This run uses the ASAP7 PDK with modified .lib files. The gates' delay, capacitance and power values were changed, so the results differ from those of the original ASAP7. The other PDK files (.lef, .gds, wire RC) are unchanged.

## src/rtl/mul_three_arbiter.sv

```systemverilog
// Round-robin front end sharing one pipelined mul_three multiplier among NREQ requesters.
// Tracks requester IDs alongside the multiplier pipeline so that each result returns with its owner.
module mul_three_arbiter #(
  parameter int unsigned NREQ      = 4,
  parameter int unsigned ID_W      = 2,
  parameter int unsigned MUL_WIDTH = 17,
  parameter int unsigned RES_WIDTH = 32,
  parameter int unsigned MUL_LAT   = 10
) (
  input  logic                      clk,
  input  logic                      rst_n,
  input  logic [NREQ-1:0]           req,
  input  logic [NREQ*MUL_WIDTH-1:0] req_a,
  input  logic [NREQ*MUL_WIDTH-1:0] req_b,
  output logic [NREQ-1:0]           gnt,
  output logic [MUL_WIDTH-1:0]      mul_a,
  output logic [MUL_WIDTH-1:0]      mul_b,
  output logic                      mul_start,
  input  logic [RES_WIDTH-1:0]      mul_data,
  output logic                      rsp_valid,
  output logic [ID_W-1:0]           rsp_id,
  output logic [RES_WIDTH-1:0]      rsp_data,
  output logic                      busy
);

  localparam int unsigned TAGS  = MUL_LAT + 1;
  localparam int unsigned CNT_W = $clog2(MUL_LAT + 2);

  typedef enum logic [1:0] {IDLE, RUN, DRAIN} state_t;

  state_t               state;
  logic [ID_W-1:0]      ptr;
  logic [ID_W-1:0]      ptr_nx;
  logic [ID_W-1:0]      cand;
  logic [ID_W-1:0]      win;
  logic                 found;
  logic                 issue;
  logic [CNT_W-1:0]     cnt;
  logic [CNT_W-1:0]     cnt_nx;
  logic [TAGS-1:0]      tag_v;
  logic [ID_W-1:0]      tag_id [TAGS];
  logic [MUL_WIDTH-1:0] op_a [NREQ];
  logic [MUL_WIDTH-1:0] op_b [NREQ];

  for (genvar i = 0; i < NREQ; i++) begin : g_unpack
    assign op_a[i] = req_a[i*MUL_WIDTH +: MUL_WIDTH];
    assign op_b[i] = req_b[i*MUL_WIDTH +: MUL_WIDTH];
  end

  // Search begins at the pointer and wraps; first active request wins.
  always_comb begin
    found = 1'b0;
    win   = '0;
    cand  = '0;
    for (int unsigned k = 0; k < NREQ; k++) begin
      cand = ID_W'((32'(ptr) + k) % NREQ);
      if (!found && req[cand]) begin
        found = 1'b1;
        win   = cand;
      end
    end
  end

  assign issue  = found && rst_n;
  assign ptr_nx = (win == ID_W'(NREQ - 1)) ? '0 : win + 1'b1;
  assign cnt_nx = cnt + CNT_W'(issue) - CNT_W'(rsp_valid);

  always_comb begin
    gnt = '0;
    if (issue) gnt[win] = 1'b1;
  end

  always_ff @(posedge clk or negedge rst_n) begin
    if (!rst_n) begin
      state     <= IDLE;
      mul_start <= 1'b0;
      mul_a     <= '0;
      mul_b     <= '0;
      ptr       <= '0;
      cnt       <= '0;
    end else begin
      cnt <= cnt_nx;
      if (issue) begin
        mul_a <= op_a[win];
        mul_b <= op_b[win];
        ptr   <= ptr_nx;
      end else if (mul_start) begin
        mul_a <= '0;
        mul_b <= '0;
      end
      case (state)
        IDLE: begin
          if (issue) begin
            state     <= RUN;
            mul_start <= 1'b1;
          end
        end
        RUN: begin
          if (!issue) begin
            if (cnt_nx != '0) begin
              state <= DRAIN;
            end else begin
              state     <= IDLE;
              mul_start <= 1'b0;
            end
          end
        end
        DRAIN: begin
          if (issue) begin
            state <= RUN;
          end else if (cnt_nx == '0) begin
            state     <= IDLE;
            mul_start <= 1'b0;
          end
        end
        default: begin
          state     <= IDLE;
          mul_start <= 1'b0;
        end
      endcase
    end
  end

  // Extra leading stage mirrors the operand register, so tags stay aligned with the stalling multiplier.
  always_ff @(posedge clk or negedge rst_n) begin
    if (!rst_n) begin
      tag_v <= '0;
      for (int unsigned i = 0; i < TAGS; i++) tag_id[i] <= '0;
    end else if (issue || mul_start) begin
      tag_v     <= {tag_v[TAGS-2:0], issue};
      tag_id[0] <= issue ? win : '0;
      for (int unsigned i = 1; i < TAGS; i++) tag_id[i] <= tag_id[i-1];
    end
  end

  assign rsp_valid = tag_v[TAGS-1];
  assign rsp_id    = tag_id[TAGS-1];
  // Data is masked outside valid cycles so stale multiplier contents never leak out.
  assign rsp_data  = rsp_valid ? mul_data : '0;
  assign busy      = (state != IDLE);

endmodule

```

## config.mk

```make
export PLATFORM = asap7
export DESIGN_NAME = mul_three_arbiter
export DESIGN_NICKNAME = d
export VERILOG_FILES = /design/src/rtl/mul_three_arbiter.sv
export SDC_FILE = /design/constraint.sdc
export NUM_CORES = 1
export LEC_CHECK = 0
export BC_NLDM_LIB_FILES = /design/modified/asap7sc7p5t_AO_RVT_FF_nldm_211120.lib /design/modified/asap7sc7p5t_INVBUF_RVT_FF_nldm_220122.lib /design/modified/asap7sc7p5t_OA_RVT_FF_nldm_211120.lib /design/modified/asap7sc7p5t_SIMPLE_RVT_FF_nldm_211120.lib /design/modified/asap7sc7p5t_SEQ_RVT_FF_nldm_220123.lib
export BUFFER_PORTS_ARGS = -buffer_cell BUFx2_ASAP7_75t_R
export CORE_UTILIZATION = 40
export CORNER = BC
export CTS_CLUSTER_SIZE = 12
export DETAILED_ROUTE_END_ITERATION = 8
export GPL_ROUTABILITY_DRIVEN = 0
export PLACE_DENSITY = 0.78
export SLEW_MARGIN = 10
export SYNTH_ARGS = -nofsm -noshare
export SYNTH_HDL_FRONTEND = slang
export SYNTH_SLANG_ARGS = --single-unit
```

## constraint.sdc

```tcl
# times in ps, capacitances in fF
create_clock -name clk -period 370 [get_ports clk]
set_input_delay 37 -clock clk [delete_from_list [all_inputs] [get_ports clk]]
set_output_delay 37 -clock clk [all_outputs]
set_load 10 [all_outputs]
```

## asap7_excerpts/config.mk

```make
# From asap7/config.mk (excerpt)
# The design's config.mk overrides what is set with ?=.
export DONT_USE_CELLS          = *x1p*_ASAP7* *xp*_ASAP7*
export DONT_USE_CELLS          += SDF* ICG*
export MIN_ROUTING_LAYER       ?= M2
export MIN_CLK_ROUTING_LAYER   ?= M4
export MAX_ROUTING_LAYER       ?= M7
```

## asap7_excerpts/tech.lef

```lef
# From asap7/lef/asap7_tech_1x_201209.lef (excerpt)
LAYER M1
  TYPE ROUTING ;
  DIRECTION VERTICAL ;
  PITCH 0.036 ;
  WIDTH 0.018 ;
END M1
LAYER M2
  TYPE ROUTING ;
  DIRECTION HORIZONTAL ;
  WIDTH 0.018 ;
  PITCH 0.045 0.036 ;
END M2
LAYER M3
  TYPE ROUTING ;
  DIRECTION VERTICAL ;
  PITCH 0.036 ;
  WIDTH 0.018 ;
END M3
LAYER M4
  TYPE ROUTING ;
  DIRECTION HORIZONTAL ;
  PITCH 0.048 ;
  WIDTH 0.024 ;
END M4
LAYER M5
  TYPE ROUTING ;
  DIRECTION VERTICAL ;
  PITCH 0.048 ;
  WIDTH 0.024 ;
END M5
LAYER M6
  TYPE ROUTING ;
  DIRECTION HORIZONTAL ;
  PITCH 0.064 ;
  WIDTH 0.032 ;
END M6
LAYER M7
  TYPE ROUTING ;
  DIRECTION VERTICAL ;
  PITCH 0.064 ;
  WIDTH 0.032 ;
  TYPE ROUTING ;
  DIRECTION VERTICAL ;
END M7
# From asap7/lef/asap7sc7p5t_28_R_1x_220121a.lef (excerpt)
SITE asap7sc7p5t
  CLASS CORE ;
  SIZE 0.054 BY 0.270 ;
END asap7sc7p5t
```

## asap7_excerpts/setRC.tcl

```tcl
# From asap7/setRC.tcl (excerpt)
# Resistance in kohm and capacitance in fF, per um of wire. Final timing uses extracted values instead.
set_layer_rc -layer M2 -resistance 4.62311E-02 -capacitance 1.84542E-01
set_layer_rc -layer M3 -resistance 3.63251E-02 -capacitance 1.53955E-01
set_layer_rc -layer M4 -resistance 2.03083E-02 -capacitance 1.89434E-01
set_layer_rc -layer M5 -resistance 1.93005E-02 -capacitance 1.71593E-01
set_layer_rc -layer M6 -resistance 1.18619E-02 -capacitance 1.76146E-01
set_layer_rc -layer M7 -resistance 1.25311E-02 -capacitance 1.47030E-01
set_wire_rc -signal -resistance 3.23151E-02 -capacitance 1.73323E-01
set_wire_rc -clock -resistance 5.13971E-02 -capacitance 1.44549E-01
```

## asap7_excerpts/modified/cells.lib

```liberty
/* Modified .lib (not the original ASAP7 values) */
/* An excerpt, not the whole library; the values are the modified ones that the flow read. It holds,
   for a selection of cell families, the type with the most total area after synthesis (run 1). It
   also covers part of the worst setup path after layout (run 1). Delay tables are given for some
   arcs of that path, cut to the rows and columns near its slews and loads. Where several tables fit
   an arc's edges, the slowest sets its delay; tables that set no delay on this path are left out.
   Further tables are examples, with their first few index points only. All files have the units and
   conditions of the first. Other cells, attributes and tables are omitted. */
/* /design/modified/asap7sc7p5t_AO_RVT_FF_nldm_211120.lib (modified) */
library (asap7sc7p5t_AO_RVT_FF_nldm_211120) {
  delay_model : table_lookup;
  capacitive_load_unit (1,ff);
  leakage_power_unit : "1pW";
  time_unit : "1ps";
  voltage_unit : "1V";
  nom_voltage : 0.77;
  lu_table_template (delay_template_7x7_x1) {
    variable_1 : input_net_transition;
    variable_2 : total_output_net_capacitance;
  }
  power_lut_template (power_template_7x7_x1) {
    variable_1 : input_transition_time;
    variable_2 : total_output_net_capacitance;
  }
  cell (AO221x1_ASAP7_75t_R) {
    area : 0.1458;
    leakage_power () {
      value : 49.6858;
    }
    pin (Y) {
      direction : output;
      function : "(A1 * A2) + (B1 * B2) + (C)";
      internal_power () {
        related_pin : "C";
        when : "(!A1 * !A2 * !B1 * !B2)";
        rise_power (power_template_7x7_x1) {
          index_1 ("5, 10, 20");
          index_2 ("0.72, 1.44");
          values ( \
            "0.0953822, 0.099203", \
            "0.092584, 0.0962261", \
            "0.0896704, 0.0912966" \
          );
        }
      }
    }
    pin (A1) {
      direction : input;
      capacitance : 0.702693;
    }
    pin (A2) {
      direction : input;
      capacitance : 0.656884;
    }
    pin (B1) {
      direction : input;
      capacitance : 0.764383;
    }
    pin (B2) {
      direction : input;
      capacitance : 0.720365;
    }
    pin (C) {
      direction : input;
      capacitance : 0.716112;
    }
  }
  cell (AO221x2_ASAP7_75t_R) {
    area : 0.16038;
    pin (Y) {
      direction : output;
      function : "(A1 * A2) + (B1 * B2) + (C)";
      timing () {
        related_pin : "C";
        timing_sense : positive_unate;
        timing_type : combinational;
        when : "(A1 * !A2 * B1 * !B2)";
        cell_fall (delay_template_7x7_x1) {
          index_1 ("10, 20");
          index_2 ("5.76, 11.52");
          values ( \
            "33.3998, 41.1003", \
            "35.5923, 43.2954" \
          );
        }
      }
    }
    pin (A1) {
      direction : input;
      capacitance : 0.702085;
    }
    pin (A2) {
      direction : input;
      capacitance : 0.655835;
    }
    pin (B1) {
      direction : input;
      capacitance : 0.764643;
    }
    pin (B2) {
      direction : input;
      capacitance : 0.719756;
    }
    pin (C) {
      direction : input;
      capacitance : 0.715557;
    }
  }
}
/* /design/modified/asap7sc7p5t_INVBUF_RVT_FF_nldm_220122.lib (modified) */
library (asap7sc7p5t_INVBUF_RVT_FF_nldm_211120) {
  lu_table_template (delay_template_7x7_x1) {
    variable_1 : input_net_transition;
    variable_2 : total_output_net_capacitance;
  }
  cell (BUFx2_ASAP7_75t_R) {
    area : 0.0729;
    leakage_power () {
      value : 79.1505;
    }
    pin (Y) {
      direction : output;
      function : "A";
    }
    pin (A) {
      direction : input;
      capacitance : 0.588583;
    }
  }
  cell (BUFx6f_ASAP7_75t_R) {
    area : 0.1458;
    pin (Y) {
      direction : output;
      function : "A";
      timing () {
        related_pin : "A";
        timing_sense : positive_unate;
        timing_type : combinational;
        cell_rise (delay_template_7x7_x1) {
          index_1 ("10, 20, 40");
          index_2 ("2.88, 5.76, 11.52");
          values ( \
            "22.3216, 25.2793, 30.3753", \
            "26.7582, 29.7502, 34.8682", \
            "32.8363, 35.9121, 41.1584" \
          );
        }
      }
    }
    pin (A) {
      direction : input;
      capacitance : 1.35982;
    }
  }
  cell (INVx1_ASAP7_75t_R) {
    area : 0.04374;
    leakage_power () {
      value : 15.9819;
    }
    pin (Y) {
      direction : output;
      function : "!A";
      timing () {
        related_pin : "A";
        timing_sense : negative_unate;
        timing_type : combinational;
        cell_rise (delay_template_7x7_x1) {
          index_1 ("5, 10");
          index_2 ("0.72, 1.44");
          values ( \
            "5.35398, 7.38976", \
            "6.87759, 9.12331" \
          );
        }
      }
    }
    pin (A) {
      direction : input;
      capacitance : 0.840971;
    }
  }
}
/* /design/modified/asap7sc7p5t_OA_RVT_FF_nldm_211120.lib (modified) */
library (asap7sc7p5t_OA_RVT_FF_nldm_211120) {
  lu_table_template (delay_template_7x7_x1) {
    variable_1 : input_net_transition;
    variable_2 : total_output_net_capacitance;
  }
  power_lut_template (power_template_7x7_x1) {
    variable_1 : input_transition_time;
    variable_2 : total_output_net_capacitance;
  }
  cell (OA211x2_ASAP7_75t_R) {
    area : 0.11664;
    leakage_power () {
      value : 74.7116;
    }
    pin (Y) {
      direction : output;
      function : "(A1 * B * C) + (A2 * B * C)";
      timing () {
        related_pin : "A1";
        timing_sense : positive_unate;
        timing_type : combinational;
        cell_rise (delay_template_7x7_x1) {
          index_1 ("5, 10");
          index_2 ("1.44, 2.88");
          values ( \
            "20.7141, 23.8005", \
            "22.2332, 25.2172" \
          );
        }
      }
      internal_power () {
        related_pin : "C";
        when : "(!A1 * A2 * B)";
        rise_power (power_template_7x7_x1) {
          index_1 ("5, 10");
          index_2 ("1.44, 2.88");
          values ( \
            "0.217684, 0.223375", \
            "0.215665, 0.221163" \
          );
        }
      }
    }
    pin (A1) {
      direction : input;
      capacitance : 0.633164;
    }
    pin (A2) {
      direction : input;
      capacitance : 0.66739;
    }
    pin (B) {
      direction : input;
      capacitance : 0.51131;
    }
    pin (C) {
      direction : input;
      capacitance : 0.523295;
    }
  }
}
/* /design/modified/asap7sc7p5t_SIMPLE_RVT_FF_nldm_211120.lib (modified) */
library (asap7sc7p5t_SIMPLE_RVT_FF_nldm_250407) {
  lu_table_template (delay_template_7x7) {
    variable_1 : input_net_transition;
    variable_2 : total_output_net_capacitance;
  }
  cell (AND2x2_ASAP7_75t_R) {
    area : 0.08748;
    cell_leakage_power : 64.8865;
    leakage_power () {
      value : 64.8865;
    }
    pin (Y) {
      direction : output;
      function : "(A * B)";
    }
    pin (A) {
      direction : input;
      capacitance : 0.752151;
    }
    pin (B) {
      direction : input;
      capacitance : 0.767425;
    }
  }
  cell (AND3x1_ASAP7_75t_R) {
    area : 0.08748;
    pin (Y) {
      direction : output;
      function : "(A * B * C)";
      timing () {
        related_pin : "C";
        timing_sense : positive_unate;
        timing_type : combinational;
        cell_fall (delay_template_7x7) {
          index_1 ("20, 40, 80");
          index_2 ("0.72, 1.44");
          values ( \
            "20.128, 22.627", \
            "25.2115, 27.8009", \
            "32.1654, 34.9159" \
          );
        }
      }
    }
    pin (A) {
      direction : input;
      capacitance : 0.868918;
    }
    pin (B) {
      direction : input;
      capacitance : 0.814555;
    }
    pin (C) {
      direction : input;
      capacitance : 0.858405;
    }
  }
  cell (FAx1_ASAP7_75t_R) {
    area : 0.20412;
    cell_leakage_power : 113.435;
    leakage_power () {
      value : 113.435;
    }
    pin (CON) {
      direction : output;
      function : "(!A * !B) + (!A * !CI) + (!B * !CI)";
      timing () {
        related_pin : "A";
        timing_sense : negative_unate;
        timing_type : combinational;
        cell_rise (delay_template_7x7) {
          index_1 ("5, 10");
          index_2 ("0.72, 1.44, 2.88");
          values ( \
            "17.2767, 21.926, 31.1223", \
            "18.9425, 23.6074, 32.831" \
          );
        }
      }
    }
    pin (SN) {
      direction : output;
      function : "(A * B * !CI) + (A * !B * CI) + (!A * B * CI) + (!A * !B * !CI)";
    }
    pin (A) {
      direction : input;
      capacitance : 2.86059;
    }
    pin (B) {
      direction : input;
      capacitance : 3.13877;
    }
    pin (CI) {
      direction : input;
      capacitance : 2.31181;
    }
  }
  cell (NAND2x1_ASAP7_75t_R) {
    area : 0.08748;
    cell_leakage_power : 29.9393;
    leakage_power () {
      value : 29.9393;
    }
    pin (Y) {
      direction : output;
      function : "(!A) + (!B)";
      timing () {
        related_pin : "A";
        timing_sense : negative_unate;
        timing_type : combinational;
        cell_rise (delay_template_7x7) {
          index_1 ("5, 10, 20");
          index_2 ("0.72, 1.44");
          values ( \
            "13.0283, 16.3921", \
            "15.7819, 19.1658", \
            "20.6544, 24.6807" \
          );
        }
      }
    }
    pin (A) {
      direction : input;
      capacitance : 1.25162;
    }
    pin (B) {
      direction : input;
      capacitance : 1.25344;
    }
  }
  cell (NOR3x2_ASAP7_75t_R) {
    area : 0.2916;
    cell_leakage_power : 40.7288;
    leakage_power () {
      value : 40.7288;
    }
    pin (Y) {
      direction : output;
      function : "(!A * !B * !C)";
      timing () {
        related_pin : "C";
        timing_sense : negative_unate;
        timing_type : combinational;
        cell_rise (delay_template_7x7) {
          index_1 ("20, 40");
          index_2 ("2.88, 5.76");
          values ( \
            "17.2912, 22.4048", \
            "20.0689, 25.7417" \
          );
        }
      }
    }
    pin (A) {
      direction : input;
      capacitance : 4.11867;
    }
    pin (B) {
      direction : input;
      capacitance : 4.02632;
    }
    pin (C) {
      direction : input;
      capacitance : 3.73727;
    }
  }
  cell (OR3x1_ASAP7_75t_R) {
    area : 0.08748;
    cell_leakage_power : 45.1402;
    leakage_power () {
      value : 45.1402;
    }
    pin (Y) {
      direction : output;
      function : "(A) + (B) + (C)";
      timing () {
        related_pin : "A";
        timing_sense : positive_unate;
        timing_type : combinational;
        cell_rise (delay_template_7x7) {
          index_1 ("5, 10, 20");
          index_2 ("0.72, 1.44, 2.88");
          values ( \
            "9.48625, 11.4628, 15.1675", \
            "10.8226, 12.8016, 16.5135", \
            "12.6479, 14.6555, 18.4181" \
          );
        }
      }
    }
    pin (A) {
      direction : input;
      capacitance : 0.862877;
    }
    pin (B) {
      direction : input;
      capacitance : 0.809407;
    }
    pin (C) {
      direction : input;
      capacitance : 0.853074;
    }
  }
  cell (TIEHIx1_ASAP7_75t_R) {
    area : 0.04374;
    cell_leakage_power : 0.665931;
    leakage_power () {
      value : 0.665931;
    }
    pin (H) {
      direction : output;
      function : "1";
    }
  }
  cell (XNOR2x2_ASAP7_75t_R) {
    area : 0.16038;
    cell_leakage_power : 125.036;
    leakage_power () {
      value : 125.036;
    }
    pin (Y) {
      direction : output;
      function : "(A * B) + (!A * !B)";
      timing () {
        related_pin : "A";
        timing_sense : non_unate;
        timing_type : combinational;
        cell_rise (delay_template_7x7) {
          index_1 ("5, 10, 20");
          index_2 ("1.44, 2.88, 5.76");
          values ( \
            "25.2971, 28.0633, 33.0297", \
            "26.7067, 29.4795, 34.4408", \
            "29.1737, 31.943, 36.9172" \
          );
        }
      }
    }
    pin (A) {
      direction : input;
      capacitance : 1.32033;
    }
    pin (B) {
      direction : input;
      capacitance : 1.23749;
    }
  }
}
/* /design/modified/asap7sc7p5t_SEQ_RVT_FF_nldm_220123.lib (modified) */
library (asap7sc7p5t_SEQ_RVT_FF_nldm_220123) {
  lu_table_template (delay_template_7x7) {
    variable_1 : input_net_transition;
    variable_2 : total_output_net_capacitance;
  }
  power_lut_template (passive_power_template_7x1) {
    variable_1 : input_transition_time;
  }
  cell (DFFASRHQNx1_ASAP7_75t_R) {
    area : 0.37908;
    leakage_power () {
      value : 89.6154;
    }
    pin (QN) {
      direction : output;
      function : "IQN";
      timing () {
        related_pin : "CLK";
        timing_sense : non_unate;
        timing_type : rising_edge;
        cell_fall (delay_template_7x7) {
          index_1 ("10, 20, 40, 80");
          index_2 ("5.76, 11.52, 23.04");
          values ( \
            "73.5646, 93.2943, 128.485", \
            "77.1271, 96.8534, 132.037", \
            "82.3918, 102.13, 137.357", \
            "89.3862, 109.146, 144.393" \
          );
        }
      }
    }
    pin (CLK) {
      direction : input;
      capacitance : 0.644035;
      internal_power () {
        when : "(!D * !RESETN * !SETN * !QN)";
        rise_power (passive_power_template_7x1) {
          index_1 ("5, 10");
          values ( \
            "0.26091, 0.257135" \
          );
        }
      }
    }
    pin (D) {
      direction : input;
      capacitance : 0.797989;
    }
    pin (RESETN) {
      direction : input;
      capacitance : 1.02772;
    }
    pin (SETN) {
      direction : input;
      capacitance : 1.49051;
    }
    ff (IQN,IQNN) {
      clear : "!SETN";
      clocked_on : "CLK";
      next_state : "!D";
      preset : "!RESETN";
    }
  }
}
```

(results with the modified .lib)
# ---- Word level (Yosys, flattened, before mapping)
# Index checks and enable logic that the tools add are counted.
dict set report op_classes {
  muxes 43
  n_eq_ne 9
  magnitude_cmp 7
  bitwise 1
  add_sub_neg 6
  n_reduce_logical 16
}
# operator count
set ops {}
lappend ops {{$mux 17} 7}
lappend ops {{$bmux 17 s2} 2}
lappend ops {{$mux 32} 1}
lappend ops {{$mux 2} 11}
lappend ops {{$lt 2x3->1 const B} 5}
lappend ops {{$mux 1} 14}
lappend ops {{$ne 2x2->1 const B} 5}
lappend ops {{$bmux 1 s2} 4}
lappend ops {{$pmux 2 s3} 1}
lappend ops {{$logic_and 1x1->1} 5}
lappend ops {{$reduce_and 5->1} 1}
lappend ops {{$add 2x1->2 const B} 2}
lappend ops {{$add 2x2->2 const B} 2}
lappend ops {{$add 4x1->4} 1}
lappend ops {{$eq 2x2->1 const B} 2}
lappend ops {{$logic_not 4->1} 1}
lappend ops {{$mux 4} 1}
lappend ops {{$reduce_bool 2->1} 2}
lappend ops {{$reduce_bool 4->1} 1}
lappend ops {{$sub 4x1->4} 1}
lappend ops {{$ge 3x3->1 const B} 1}
lappend ops {{$logic_not 1->1} 3}
lappend ops {{$ne 3x3->1 const B} 1}
lappend ops {{$not 2->3} 1}
lappend ops {{7 further kinds} 7}
dict set report word_totals {
  output_inout_bits 75
  regBits 76
  inputBits 174
}

# ---- Depth between registers and ports, before layout
# Gate-level depths: netlist (run 1).
dict set report logic_depth {
  ltp_word 19
  depth_mapped 11
}

# ---- Worst setup path before layout (run 1)
# OpenSTA, ideal clock, no wires.
dict set report synth_path {
  kind {input -> register}
  startpoint {input req[0]}
  endpoint {register mul_start}
  required_time_ps 362.1
  cell_stages 11
  setup_time_ps 7.9
  setup_slack_ps -9.2
  arrival_time_ps 371.3
  path_cell_list {BUFx3 > OR4x2 > AND2x2 > BUFx4f > NAND2x1 > FAx1 > XOR2x2 > XNOR2x2 > OR5x1 > AO22x1 > OA211x2}
}
dict set report synth_between {
  elab_chain_len 18
  word_cells_on_any_way 29
  classes_between {add/sub (2); eq/ne (5); mux (12); reduce/logical (10)}
}
# item line_no
set synth_rtl {}
lappend synth_rtl {{start: declaration} 12} ;# input logic [NREQ-1:0] req,
lappend synth_rtl {{$bmux 1 s2} 57} ;# if (!found && req[cand]) begin
lappend synth_rtl {{$mux 1 (implied by the code)} 57}
lappend synth_rtl {{$mux 1} 57}
lappend synth_rtl {{$logic_not 1->1} 57}
lappend synth_rtl {{$logic_and 1x1->1} 57}
lappend synth_rtl {{$mux 1} 57}
lappend synth_rtl {{$logic_not 1->1} 57}
lappend synth_rtl {{$logic_and 1x1->1} 57}
lappend synth_rtl {{(+3 left out)} -}
lappend synth_rtl {{$mux 1 *} 57}
lappend synth_rtl {{$logic_and 1x1->1 *} 64} ;# assign issue = found && rst_n;
lappend synth_rtl {{$add 4x1->4 *} 66} ;# assign cnt_nx = cnt + CNT_W'(issue) - CNT_W'(rsp_valid);
lappend synth_rtl {{$sub 4x1->4 *} 66}
lappend synth_rtl {{via cnt_nx[2]} 39} ;# logic [CNT_W-1:0] cnt_nx;
lappend synth_rtl {{$logic_not 4->1 or $reduce_bool 4->1 (tied branches)} {111, 100}}
lappend synth_rtl {{$ne 2x2->1 (no source line)} -}
lappend synth_rtl {{$reduce_and 5->1 (no source line) *} -}
lappend synth_rtl {{end signal: assignment} 76} ;# mul_start <= 1'b0;
lappend synth_rtl {{end signal: assignment} 113} ;# mul_start <= 1'b0;
lappend synth_rtl {{end signal: assignment} 118} ;# mul_start <= 1'b0;
lappend synth_rtl {{end: declaration} 18} ;# output logic mul_start,
# Mark *: on every way through the listed nets, which the timed path passes. The rest lies on a longest branch. The select of a mux whose other input is x is not followed.
# A chain may end at the register's enable or synchronous reset.

# ---- Final worst setup path (run 1)
dict set report layout_path {
  startpoint {register ptr[0]}
  endpoint {output gnt[2]}
}
dict set report layout_between {
  elab_chain_len 17
  word_cells_on_any_way 32
  classes_between {add/sub (3); order compare (2); mux (19); reduce/logical (8)}
}
# item line_no
set layout_rtl {}
lappend layout_rtl {{start: declaration} 32} ;# logic [ID_W-1:0] ptr;
lappend layout_rtl {{start signal: assignment} 86} ;# ptr <= ptr_nx;
lappend layout_rtl {{parallel branches: the longest is 16 deep, another holds $lt 2x3->1} -}
lappend layout_rtl {{$mux 4 *} 70} ;# if (issue) gnt[win] = 1'b1;
lappend layout_rtl {{end: declaration} 15} ;# output logic [NREQ-1:0] gnt,
# Every way passes the cells marked *. The select of a mux whose other input is x is not followed.

# ---- Use of the excerpt's cells after synthesis (run 1)
# lib_cell count area_um2
set synth_cell_usage {}
lappend synth_cell_usage {DFFASRHQNx1 76 28.810}
lappend synth_cell_usage {OA211x2 69 8.048}
lappend synth_cell_usage {AO221x1 35 5.103}
lappend synth_cell_usage {AND2x2 50 4.374}
lappend synth_cell_usage {AND3x1 39 3.412}
lappend synth_cell_usage {BUFx2 44 3.208}
lappend synth_cell_usage {INVx1 46 2.012}
lappend synth_cell_usage {OR3x1 14 1.225}
lappend synth_cell_usage {XNOR2x2 4 0.642}
lappend synth_cell_usage {NAND2x1 7 0.612}
lappend synth_cell_usage {BUFx6f 4 0.583}
lappend synth_cell_usage {NOR3x2 1 0.292}
lappend synth_cell_usage {FAx1 1 0.204}
lappend synth_cell_usage {AO221x2 1 0.160}
lappend synth_cell_usage {TIEHIx1 1 0.044}
lappend synth_cell_usage {{other types (23)} 135 15.222}
lappend synth_cell_usage {total 527 73.950}

# ---- Slew, load and delay along the final worst setup path (run 1)
# With extracted wires. A load is pins plus wire; the timer also models wire resistance, so a delay can differ from the table's value at that load.
dict set report layout_launch {
  kind {register -> output}
  launch_clock_arrival_ps 90.0
}
# lib_cell pins edges wire_delay_in_ps in_slew_ps load_fF arc_delay_ps out_arrival_ps
set layout_path_arcs {}
lappend layout_path_arcs {DFFASRHQNx1 CLK->QN rise->fall 0.0 36.4 8.19 88.6 178.6}
lappend layout_path_arcs {AND3x1 C->Y fall->fall 2.3 70.5 0.96 31.4 212.3}
lappend layout_path_arcs {AO221x2 C->Y fall->fall 0.1 11.1 6.43 34.1 246.5}
lappend layout_path_arcs {NOR3x2 C->Y fall->rise 0.9 23.9 4.27 20.2 267.6}
lappend layout_path_arcs {AND3x1 B->Y rise->rise 0.2 28.9 1.56 29.9 297.8}
lappend layout_path_arcs {BUFx6f A->Y rise->rise 0.2 19.0 11.19 33.1 331.0}
dict set report layout_path_end {
  arrival_time_ps 333.3
  required_time_ps 333.0
  setup_slack_ps -0.3
}

(results with the modified .lib)
==> results.md, run 1 <==
- Ys async rst share: 1.00
- Sequential area share after synthesis: 0.390
- Clock Tree Buf Depth: 2
- Die H: 15.6 um
- Max Cap Violations: 0
- Skew final: between 5 and 6 ps
- Nets: roughly 1100
- Crit Path Max Fanout: 7
- Core Area: 183 um^2
- Port buffer count: between 200 and 250
- WL final: around 2.2 mm
- Synth Register Bits: 76
- Worst vdd ir: 0.00677 V
- Max_slew headroom: 0.497
- Synth warn: 1
- Worst Min Path Start: req_a[24]
- Yosys top cell by area: DFFASRHQNx1
- Via count: 7278
- Final design utilization: 0.588
- Area growth syn-to-layout: 45.6%
- Failing checks: negative setup slack
- Clock Latency Late Sink: between 80 and 90 ps
- Reg2reg end: mul_b[5]
- Netlist Area Pre-Place: 74.0 um^2
- Crit Path Category: flop to primary output
- Top post-synthesis cells by area: DFFASRHQNx1 (39%), OA211x2 (11%), AO221x1 (6.9%)
- Outcome: finished with violations
- Synth unique cells: 38
- Fmax: 2700 MHz
- Vias per cell: about 6.9
- Cts bufs inserted: 9
- Diode count: 0
- # IOs: 249
- WL M4: 305 um
- DP Area: 95.2 um^2
- TritonCTS Sinks: 76
- Wire per inst: 2.04 um
- Syn Area/Cell: roughly 0.14 um^2
- Final Setup Violations: 1
- Vias in the first global route: 7036
- Post-route cell area: 108 um^2
- Most common cell after layout, fill and taps aside: BUFx2
- Prevailing post-synth register cell: DFFASRHQNx1
- H-tree depth: 3
- Crit path cell chain: AND3x1 -> AO221x2 -> NOR3x2 -> AND3x1 -> BUFx6f
- DRC violations left: 0
- Worst endpoint data arrival time: 333 ps
- Largest net degree at the start of global routing: 67
- Final min period: 370 ps
- Worst Tran Pin Value: approximately 160 ps
- Final period util: 1.00
- Most common cell on crit path: AND3x1
- CTS tree: done
- Most frequent cells in the layout: BUFx2 (372), DFFASRHQNx1 (76), TIEHIx1 (76)
- Worst Setup End Kind: primary output
- WHS Endpoint: mul_a[7]
- Drt first-iter violations: 225
- Pwr Density: 22000 nW/um^2
- First-pass GRT wire length: 3.37 mm
- Max-slew violations: 0
- Cells after synthesis: 527
- M3 wire length: 1.05 mm
- WP depth: 5
- Unrepaired setup endpoints after global routing: true
- Core Rows: 50
- Routed Antenna Nets: 0
- Die X: 15.6 um
- WP buf/inv: 1
- Power Total: 2.37 mW
- Crit path max-delay cell type: DFFASRHQNx1
- Reg2reg path depth: 8
- Post-synth top area share: 0.390
- P_leak: 42.2 nW
- Detailed Routing Iterations Pass 1: 4
- Initial core utilization: 0.404
- FF-to-FF Start: ptr[0]
- Hold Path Class: input port to flop
- Wire length on M2: 667 um
- Gr usage total: 0.106
- Clock transition at the registers of the reported paths: 36 ps
- DP HPWL: around 1.5 mm
- Nature of the critical path startpoint: flop
- Critical Path Max Stage Delay: 89 ps
- Die area: 243 um^2
- Reg2reg setup slack: 16 ps
- CTS root buf: BUFx4
- Worst Hold Depth: 4
- Highest metal used: M5
- Global route overflow: 0
- Worst setup margin: -0.269 ps
- CP Data Required Time: approximately 330 ps
- CP top delay family: flip-flops
- Share of layout cells above drive strength 1: 0.606
- Final hold violation count: 0
[worst register-to-register path: cells and delay by family, from the launching register on]
| kind | cells | stage delay, ps |
|---|---|---|
| simple gates | 3 | 93 |
| compound gates | 2 | 56 |
| flops | 1 | 89 |
| buf+inv | 3 | 99 |
[layer usage]
| layer | vias to the layer above | GRT usage |
|---|---|---|
| M6 | 0 | 0 |
| M5 | 0 | 0.0435 |
| M1 | 2723 | - |
| M2 | 3765 | 0.212 |
| M3 | 636 | 0.216 |
| M4 | 154 | 0.0485 |
| M7 | - | 0 |
[Yosys cell counts, types with 2 or more instances]
master and n:
AND2x2 50, AND2x4 3, AND3x1 39, AO21x1 26
AO221x1 35, AO22x1 2, AO32x1 24, AOI21x1 26
AOI221x1 2, BUFx12f 3, BUFx2 44, BUFx3 11
BUFx6f 4, DFFASRHQNx1 76, INVx1 46, NAND2x1 7
NAND2x2 2, OA211x2 69, OA21x2 18, OAI21x1 2
OR2x2 2, OR3x1 14, OR4x1 2, XNOR2x2 4
XOR2x2 3
[metrics by stage]
stage	setup slack, ps	setup TNS (ps)	hold WS (ps)	std cells
after floorplan	2.34	0	15.5	602
after global placement	36.7	0	49.3	914
final	-0.269	-0.269	7.01	1061
after global routing	-12.2	-36.1	0.437	1061
after CTS	-0.264	-0.264	0.209	1052
after detailed placement	34.9	0	50.0	914
[flip-flops by register name, summed over array words and instances (netlist names)]
register,flops
cnt,4
mul_a,17
mul_b,17
mul_start,1
ptr,2
rsp_id,2
state,2
tag_id,20
tag_v,11
[power by group]
group / switching (mW) / internal (mW) / leakage, nW / total, mW
Clock: 0.130 / 0.125 / 1.66 / 0.255
Combinational: 1.03 / 0.563 / 36.3 / 1.60
Sequential: 0.112 / 0.409 / 4.19 / 0.521
Total: 1.28 / 1.10 / 42.2 / 2.37
[cell families after synthesis]
kind of cell	count (synthesis)	share of synthesized area
adder cells (fa/ha/maj)	1	0.00276
AND/OR/NAND/NOR	125	0.157
XOR/XNOR	7	0.0152
AO/OA/AOI/OAI	206	0.330
other	1	0.000591
buffers and inverters	111	0.106
flip-flops	76	0.390
[what timing repair did]
item | CTS | global route
setup endpoints to repair | 4 | 36
setup buffers | 3 | 0
resized for setup | 12 | 6
hold endpoints to repair | 37 | 5
pin swaps | 2 | 3
hold buffers | 120 | 9
[worst max-delay path by stage]
stage               startpoint   endpoint  slack (ps)
floorplan               req[0]  mul_start           2
global placement        req[0]  mul_start          37
detailed placement      req[0]  mul_start          35
CTS                     ptr[1]     gnt[2]        -0.3
global route            ptr[1]     gnt[2]         -12
finish                  ptr[0]     gnt[2]        -0.3
[area by class of cell]
class	count	area, um^2
sequential	76	28.8
fill	920	75.3
timing repair buffer	407	30.9
clock inverter	2	0.117
inverter	48	2.16
tie	76	3.32
clock buffer	13	2.03
multi-input combinational	339	37.5
tap	100	2.92
(Power assumes the default switching activity.)
==> run 2, diff against run 1 <==
--- a/config.mk
+++ b/config.mk
@@ -7,12 +7,12 @@
 export LEC_CHECK = 0
 export BC_NLDM_LIB_FILES = /design/modified/asap7sc7p5t_AO_RVT_FF_nldm_211120.lib /design/modified/asap7sc7p5t_INVBUF_RVT_FF_nldm_220122.lib /design/modified/asap7sc7p5t_OA_RVT_FF_nldm_211120.lib /design/modified/asap7sc7p5t_SIMPLE_RVT_FF_nldm_211120.lib /design/modified/asap7sc7p5t_SEQ_RVT_FF_nldm_220123.lib
 export BUFFER_PORTS_ARGS = -buffer_cell BUFx2_ASAP7_75t_R
-export CORE_UTILIZATION = 40
+export CORE_UTILIZATION = 37
 export CORNER = BC
 export CTS_CLUSTER_SIZE = 12
 export DETAILED_ROUTE_END_ITERATION = 8
 export GPL_ROUTABILITY_DRIVEN = 0
-export PLACE_DENSITY = 0.78
+export PLACE_DENSITY = 0.73
 export SLEW_MARGIN = 10
 export SYNTH_ARGS = -nofsm -noshare
 export SYNTH_HDL_FRONTEND = slang
(results with the modified .lib)
==> run 2 against run 1 <==
The flow now finishes without violations. Cell count rose by 2.6%. Sequential cell count did not move. Hold slack got worse by 2.9 ps. Critical endpoint unchanged.
==> results.md, run 2 (synthesis results as in run 1) <==
- Pre-CTS setup slack: 23.9 ps (-11.0 ps)
- Routing usage on M3: 0.207 (-0.00930)
- Final min period: 365 ps (-4.96 ps)
- Vias per cell: 6.84 (-0.24%)
- Area growth syn-to-layout: 48.0%
- Final design utilization: 0.553 (-0.0352)
- Hold WS: 4.15 ps (-2.86 ps)
- Worst Tran Pin Value: 192 ps (+30.9 ps)
- Unrepaired setup endpoints after global routing: true
- H-tree depth: 3 (unchanged)
- Initial core utilization: 0.374 (-0.0304)
- Crit Path Category: flop to primary output
- Share of layout cells above drive strength 1: 0.615 (+0.00961)
- Clock Power Share: 0.110 (+0.003)
- WL final: 2.24 mm (+3.8%)
- Routed Antenna Nets: 0 (unchanged)
- Die area: 260 um^2 (+7.1%)
- Max-slew violations: 0 (unchanged)
- Max_slew headroom: 0.400 (-0.0965)
- Worst setup margin: 4.69 ps (+4.96 ps)
- Fmax: 2740 MHz (+1.4%)
- TritonCTS Sinks: 76 (unchanged)
- Gr busiest metal: M3
- Most common cell after layout, fill and taps aside: BUFx2
- Clock transition at the registers of the reported paths: 40 ps (+4 ps)
- GR M4 Demand/Resource: 0.0452 (-0.00331)
- Die H: 16.1 um (+3.5%)
- Die X: 16.1 um (+3.5%)
- Hold Path Class: input port to flop
- Worst vdd ir: 0.00599 V (-12%)
- Top flop regs: tag_id: 20 flops, mul_a: 17 flops, mul_b: 17 flops
- Core Area: 198 um^2 (+8.1%)
- Clock Tree Buf Depth: 2 (unchanged)
- Final period util: 0.987 (-0.0134)
- Pwr Density: 21500 nW/um^2 (-2.4%)
- Biggest register: tag_id
- Max Cap Violations: 0 (unchanged)
- Worst Hold Depth: 4 (unchanged)
- Switch Pwr: 1.28 mW (+0.35%)
- Diode count: 0 (unchanged)
- Reg2reg path depth: 9 (+1)
- DP HPWL: 1.52 mm (-0.70%)
- Worst Setup End Kind: primary output
- CTS tree: done
- Final hold violation count: 0 (unchanged)
- Internal power: 1.07 mW (-2.1%)
- Max FFs per register: 20 (unchanged)
- Final Setup Violations: 0 (-1)
- CTS root buf: BUFx4
- Detailed Routing Iterations Pass 1: 4 (unchanged)
- Crit Path Max Fanout: 4 (-3)
- Final TNS setup: 0 ps (+0.269 ps)
- Seq pwr share: 0.220 (about the same)
- Global route overflow: 0 (unchanged)
- Vias in the first global route: 7051 (+0.21%)
- DRC violations left: 0 (unchanged)
- P_leak: 42.8 nW (+1.5%)
- Skew final: 5.94 ps (+0.122 ps)
- Gr usage total: 0.102 (-0.00360)
- Drt first-iter violations: 263 (+17%)
- # IOs: 249 (unchanged)
- Cts bufs inserted: 9 (unchanged)
- Nature of the critical path startpoint: flop
- First-pass GRT wire length: 3.48 mm (+3.2%)
- Wire per inst: 2.06 um (+1.1%)
- Clock Latency Late Sink: 92 ps (+2 ps)
- Largest net degree at the start of global routing: 60 (-10%)
- Nets: 1155 (+2.0%)
- Outcome: finished, final reports clean
- CP Data Required Time: 333 ps (about the same)
- M2 GRT Util: 0.205 (-0.00684)
- Worst endpoint data arrival time: 328 ps (-5 ps)
- Logic pwr share: 0.670 (-0.003)
- Most frequent cells in the layout: BUFx2 (391), DFFASRHQNx1 (76), TIEHIx1 (76)
- Via count: 7452 (+2.4%)
- Port buffer count: 248 (unchanged)
- Switching share of power: 0.544 (+0.00620)
- Core Rows: 52 (+4.0%)
## run 2: repair_timing
action / CTS / global route
setup buffers: 10 / 3
endpoints found under the hold margin: 51 / 3
setup endpoints to repair: 5 / 20
hold buffers: 145 / 3
resized for setup: 11 / 5
gates cloned: 0 / 0
pin swaps: 3 / 5
## run 2: worst max-delay path, stage by stage (launching register included)
cell	delay, ps
DFFASRHQNx1	84
BUFx6f	42
OAI21x1	7
AO221x1	20
OA21x2	23
AND3x1	26
BUFx6f	32
## run 2: per-layer routing
metal | up-vias | wire length, um | part of all wire
M7 | - | 0 | 0
M6 | 0 | 0 | 0
M5 | 0 | 161 | 0.072
M4 | 170 | 301 | 0.13
M3 | 683 | 1080 | 0.48
M2 | 3830 | 696 | 0.31
M1 | 2769 | - | -
## run 2: worst paths after layout
path                       startpoint    endpoint  slack, ps
hold / removal                 req[3]    state[1]          4
min in group asynchronous       rst_n  tag_id[14]         10
hold reg to reg            tag_id[17]  tag_id[15]         46
setup / recovery               ptr[1]      gnt[2]          5
max in group asynchronous       rst_n   mul_b[16]        278
setup reg to reg               ptr[1]    mul_a[5]         10
## run 2: area by class of cell
| type | instances | area, um^2 |
|---|---|---|
| clock buffers | 13 | 1.81 |
| clock inverters | 3 | 0.292 |
| fillers | 1019 | 88.4 |
| inverters | 48 | 2.16 |
| multi-input cells | 339 | 37.4 |
| flip-flops and latches | 76 | 28.8 |
| well taps | 104 | 3.03 |
| tie cells | 76 | 3.32 |
| repair buffers | 430 | 32.7 |
## run 2: power by group through the flow
stage	registers (mW)	clock network, mW	logic (mW)
after floorplan	0.508	0	1.27
after global placement	0.526	0	1.45
after detailed placement	0.528	0	1.46
after CTS	0.517	0.260	1.55
after global routing	0.526	0.268	1.63
final	0.518	0.258	1.58
## run 2: metrics by stage
step	std cells	area [um^2]	power, mW
floorplan	602	77.3	1.77
global placement	914	95.0	1.98
detailed placement	914	95.0	1.98
CTS	1083	109	2.33
global route	1089	109	2.42
finish	1089	109	2.35
==> run 3, diff against run 2 <==
==> constraint.sdc (replaced) <==
# times in ps, capacitances in fF
create_clock -name clk -period 370 [get_ports clk]
set_input_delay 37 -clock clk [delete_from_list [all_inputs] [get_ports clk]]
set_output_delay 37 -clock clk [all_outputs]
set_load 5 [all_outputs]
(results with the modified .lib)
==> run 3 against run 2 <==
First-iteration DRC count is 5.7% lower. Core utilization is 0.79 points lower. Hold slack better by 1.3 ps. Critical path depth stayed put. Non-clock buffer count is 14 lower. Critical path type unchanged. Count of clock-buffer cells in the layout is 1 lower. Via count is 2.1% lower. Clock skew hardly changed. Combinational power is 13% lower. Largest power group unchanged. Fmax is 0.98% lower.
==> results.md, run 3 (synthesis results as in run 1) <==
- Outcome: finished, final reports clean
- Critical Path Max Stage Delay: 82 ps (-2 ps)
- M3 wire length: 1.03 mm (-5.0%)
- Core Rows: 52 (unchanged)
- Worst Hold Depth: 4 (unchanged)
- WP depth: 6 (unchanged)
- CP Data Required Time: 333 ps (about the same)
- Worst setup margin: 1.07 ps (-3.62 ps)
- Worst Setup End Kind: primary output
- Unrepaired setup endpoints after global routing: true
- Gr usage total: 0.0963 (-0.00614)
- Core Area: 198 um^2 (unchanged)
- Final TNS setup: 0 ps (unchanged)
- Crit path max-delay cell type: DFFASRHQNx1
- Max FFs per register: 20 (unchanged)
- Pwr Density: 19700 nW/um^2 (-8.4%)
- Fmax: 2710 MHz (-0.98%)
- Routed Antenna Nets: 0 (unchanged)
- Register area: 28.8 um^2 (unchanged)
- Max Cap Violations: 0 (unchanged)
- Final period util: 0.997 (+0.00979)
- Nets: 1141 (-1.2%)
- Global route overflow: 0 (unchanged)
- Switch Pwr: 1.05 mW (-18%)
- Die area: 260 um^2 (unchanged)
- Crit Path Max Fanout: 4 (unchanged)
- Clock Power Share: 0.111 (about the same)
- DRC violations left: 0 (unchanged)
- Biggest register: tag_id
- Final Setup Violations: 0 (unchanged)
- Detailed Routing Iterations Pass 1: 4 (unchanged)
- P_leak: 41.7 nW (-2.7%)
- Wire per inst: 1.99 um (-3.1%)
- # fillers: 1059 (+3.9%)
- CTS tree: done
- Worst vdd ir: 0.00568 V (-5.1%)
- Die H: 16.1 um (unchanged)
- Clock Latency Late Sink: 91 ps (about the same)
- Die X: 16.1 um (unchanged)
- Top flop regs: tag_id: 20 flops, mul_a: 17 flops, mul_b: 17 flops
- Crit path cell chain: BUFx3 -> OAI21x1 -> AO221x1 -> OA21x2 -> AND3x1 -> BUFx6f
- CP top delay family: flip-flops
- Clock transition at the registers of the reported paths: 36 ps (-4 ps)
- Share of layout cells above drive strength 1: 0.610 (-0.00492)
- Largest net degree at the start of global routing: 67 (+12%)
- Wire length on M2: 688 um (-1.1%)
- WL final: 2.14 mm (-4.5%)
- Vias per cell: 6.80 (-0.70%)
- Vias in the first global route: 6710 (-4.8%)
- Seq pwr share: 0.243 (+0.023)
- Final design utilization: 0.545 (-0.00788)
- Most common cell after layout, fill and taps aside: BUFx2
- Switching share of power: 0.495 (-0.0489)
- Logic pwr share: 0.646 (-0.024)
- WP buf/inv: 2 (unchanged)
- Final min period: 369 ps (+3.62 ps)
- Most frequent cells in the layout: BUFx2 (377), DFFASRHQNx1 (76), TIEHIx1 (76)
- # IOs: 249 (unchanged)
- H-tree depth: 3 (unchanged)
- CTS root buf: BUFx4
- Initial core utilization: 0.374 (unchanged)
- Via count: 7298 (-2.1%)
- Pre-CTS setup slack: 9.41 ps (-14.5 ps)
- Final hold violation count: 0 (unchanged)
- Clock Tree Buf Depth: 2 (unchanged)
- Worst Tran Pin Value: 215 ps (+22.8 ps)
- Reg2reg path depth: 8 (-1)
- Area growth syn-to-layout: 45.9%
- First-pass GRT wire length: 3.28 mm (-5.7%)
- Multi-input gate area: 37.4 um^2 (-0.12%)
- Nature of the critical path startpoint: flop
- Skew final: 5.97 ps (+0.0234 ps)
- Hold Path Class: input port to flop
- Crit Path Category: flop to primary output
- Diode count: 0 (unchanged)
- Highest metal used: M5
- TritonCTS Sinks: 76 (unchanged)
- Worst endpoint data arrival time: 332 ps (+4 ps)
- Max_slew headroom: 0.329 (-0.0713)
- Internal power: 1.07 mW (about the same)
- Cts bufs inserted: 9 (unchanged)
- DP HPWL: 1.52 mm (-0.60%)
- Max-slew violations: 0 (unchanged)
- WL M4: 282 um (-6.3%)
- Drt first-iter violations: 248 (-5.7%)
- Port buffer count: 248 (unchanged)
[run 3: changes by cell type in the layout (fill, tap and decap cells not counted)]
cell     previous run  this run
BUFx2             391       377
BUFx6f             10         7
BUFx3              27        29
BUFx4f              0         2
INVx2               1         3
INVx5               2         0
AND2x2             49        50
AND2x4              4         3
BUFx12f             1         0
BUFx5               1         0
OR3x1              14        13
OR3x2               0         1
[run 3: power by group through the flow]
stage                     combinational, mW  clock [mW]  sequential (mW)
after floorplan                        1.05           0            0.508
after global placement                 1.23           0            0.526
after detailed placement               1.23           0            0.528
after CTS                              1.36       0.236            0.517
after global routing                   1.43       0.246            0.525
final                                  1.37       0.235            0.518
[run 3: final cells by class]
type                            count  area share
Inverter                           48      0.0200
Tap cell                          104      0.0281
Timing Repair Buffer              416       0.291
Sequential cell                    76       0.267
Clock inverter                      3     0.00189
Clock buffer                       12      0.0154
Tie cell                           76      0.0308
Multi-Input combinational cell    339       0.346
[run 3: metal layers]
| layer | vias to the layer above | track usage |
|---|---|---|
| M1 | 2741 | - |
| M2 | 3828 | 0.199 |
| M3 | 558 | 0.189 |
| M4 | 171 | 0.0452 |
| M5 | 0 | 0.0391 |
| M6 | 0 | 0 |
| M7 | - | 0 |
[run 3: final timing paths]
path	start	to	slack (ps)
min reg2reg	tag_id[7]	tag_id[5]	46
max reg2reg	ptr[1]	mul_a[16]	1
min	req_a[45]	mul_a[11]	5
min in group asynchronous	rst_n	tag_v[1]	6
max	ptr[1]	gnt[2]	1
max in group asynchronous	rst_n	mul_b[8]	277
[run 3: repair_timing]
action                                 4_1_cts  5_1_grt
pin swaps                                    3        4
hold buffers                               122       11
setup endpoints to repair                    4       33
endpoints found under the hold margin       36       10
gates resized for setup                      3        9
setup buffers                               10        5
[run 3: worst reg2reg max path, stage by stage, from the launching register on]
cell and delay, ps:
DFFASRHQNx1 82, BUFx3 46, AOI221x1 19, BUFx3 66
OA211x2 56, AO21x1 15, AO221x1 21, BUFx2 23
BUFx2 24
[run 3: per-stage QoR]
step | total power, mW | area, um^2 | cells | hold WS, ps
floorplan | 1.55 | 77.3 | 602 | 15.5
global route | 2.20 | 108 | 1074 | 0.805
detailed placement | 1.76 | 94.8 | 912 | 49.9
finish | 2.13 | 108 | 1074 | 5.45
global placement | 1.75 | 94.8 | 912 | 49.1
CTS | 2.11 | 107 | 1059 | 0.289
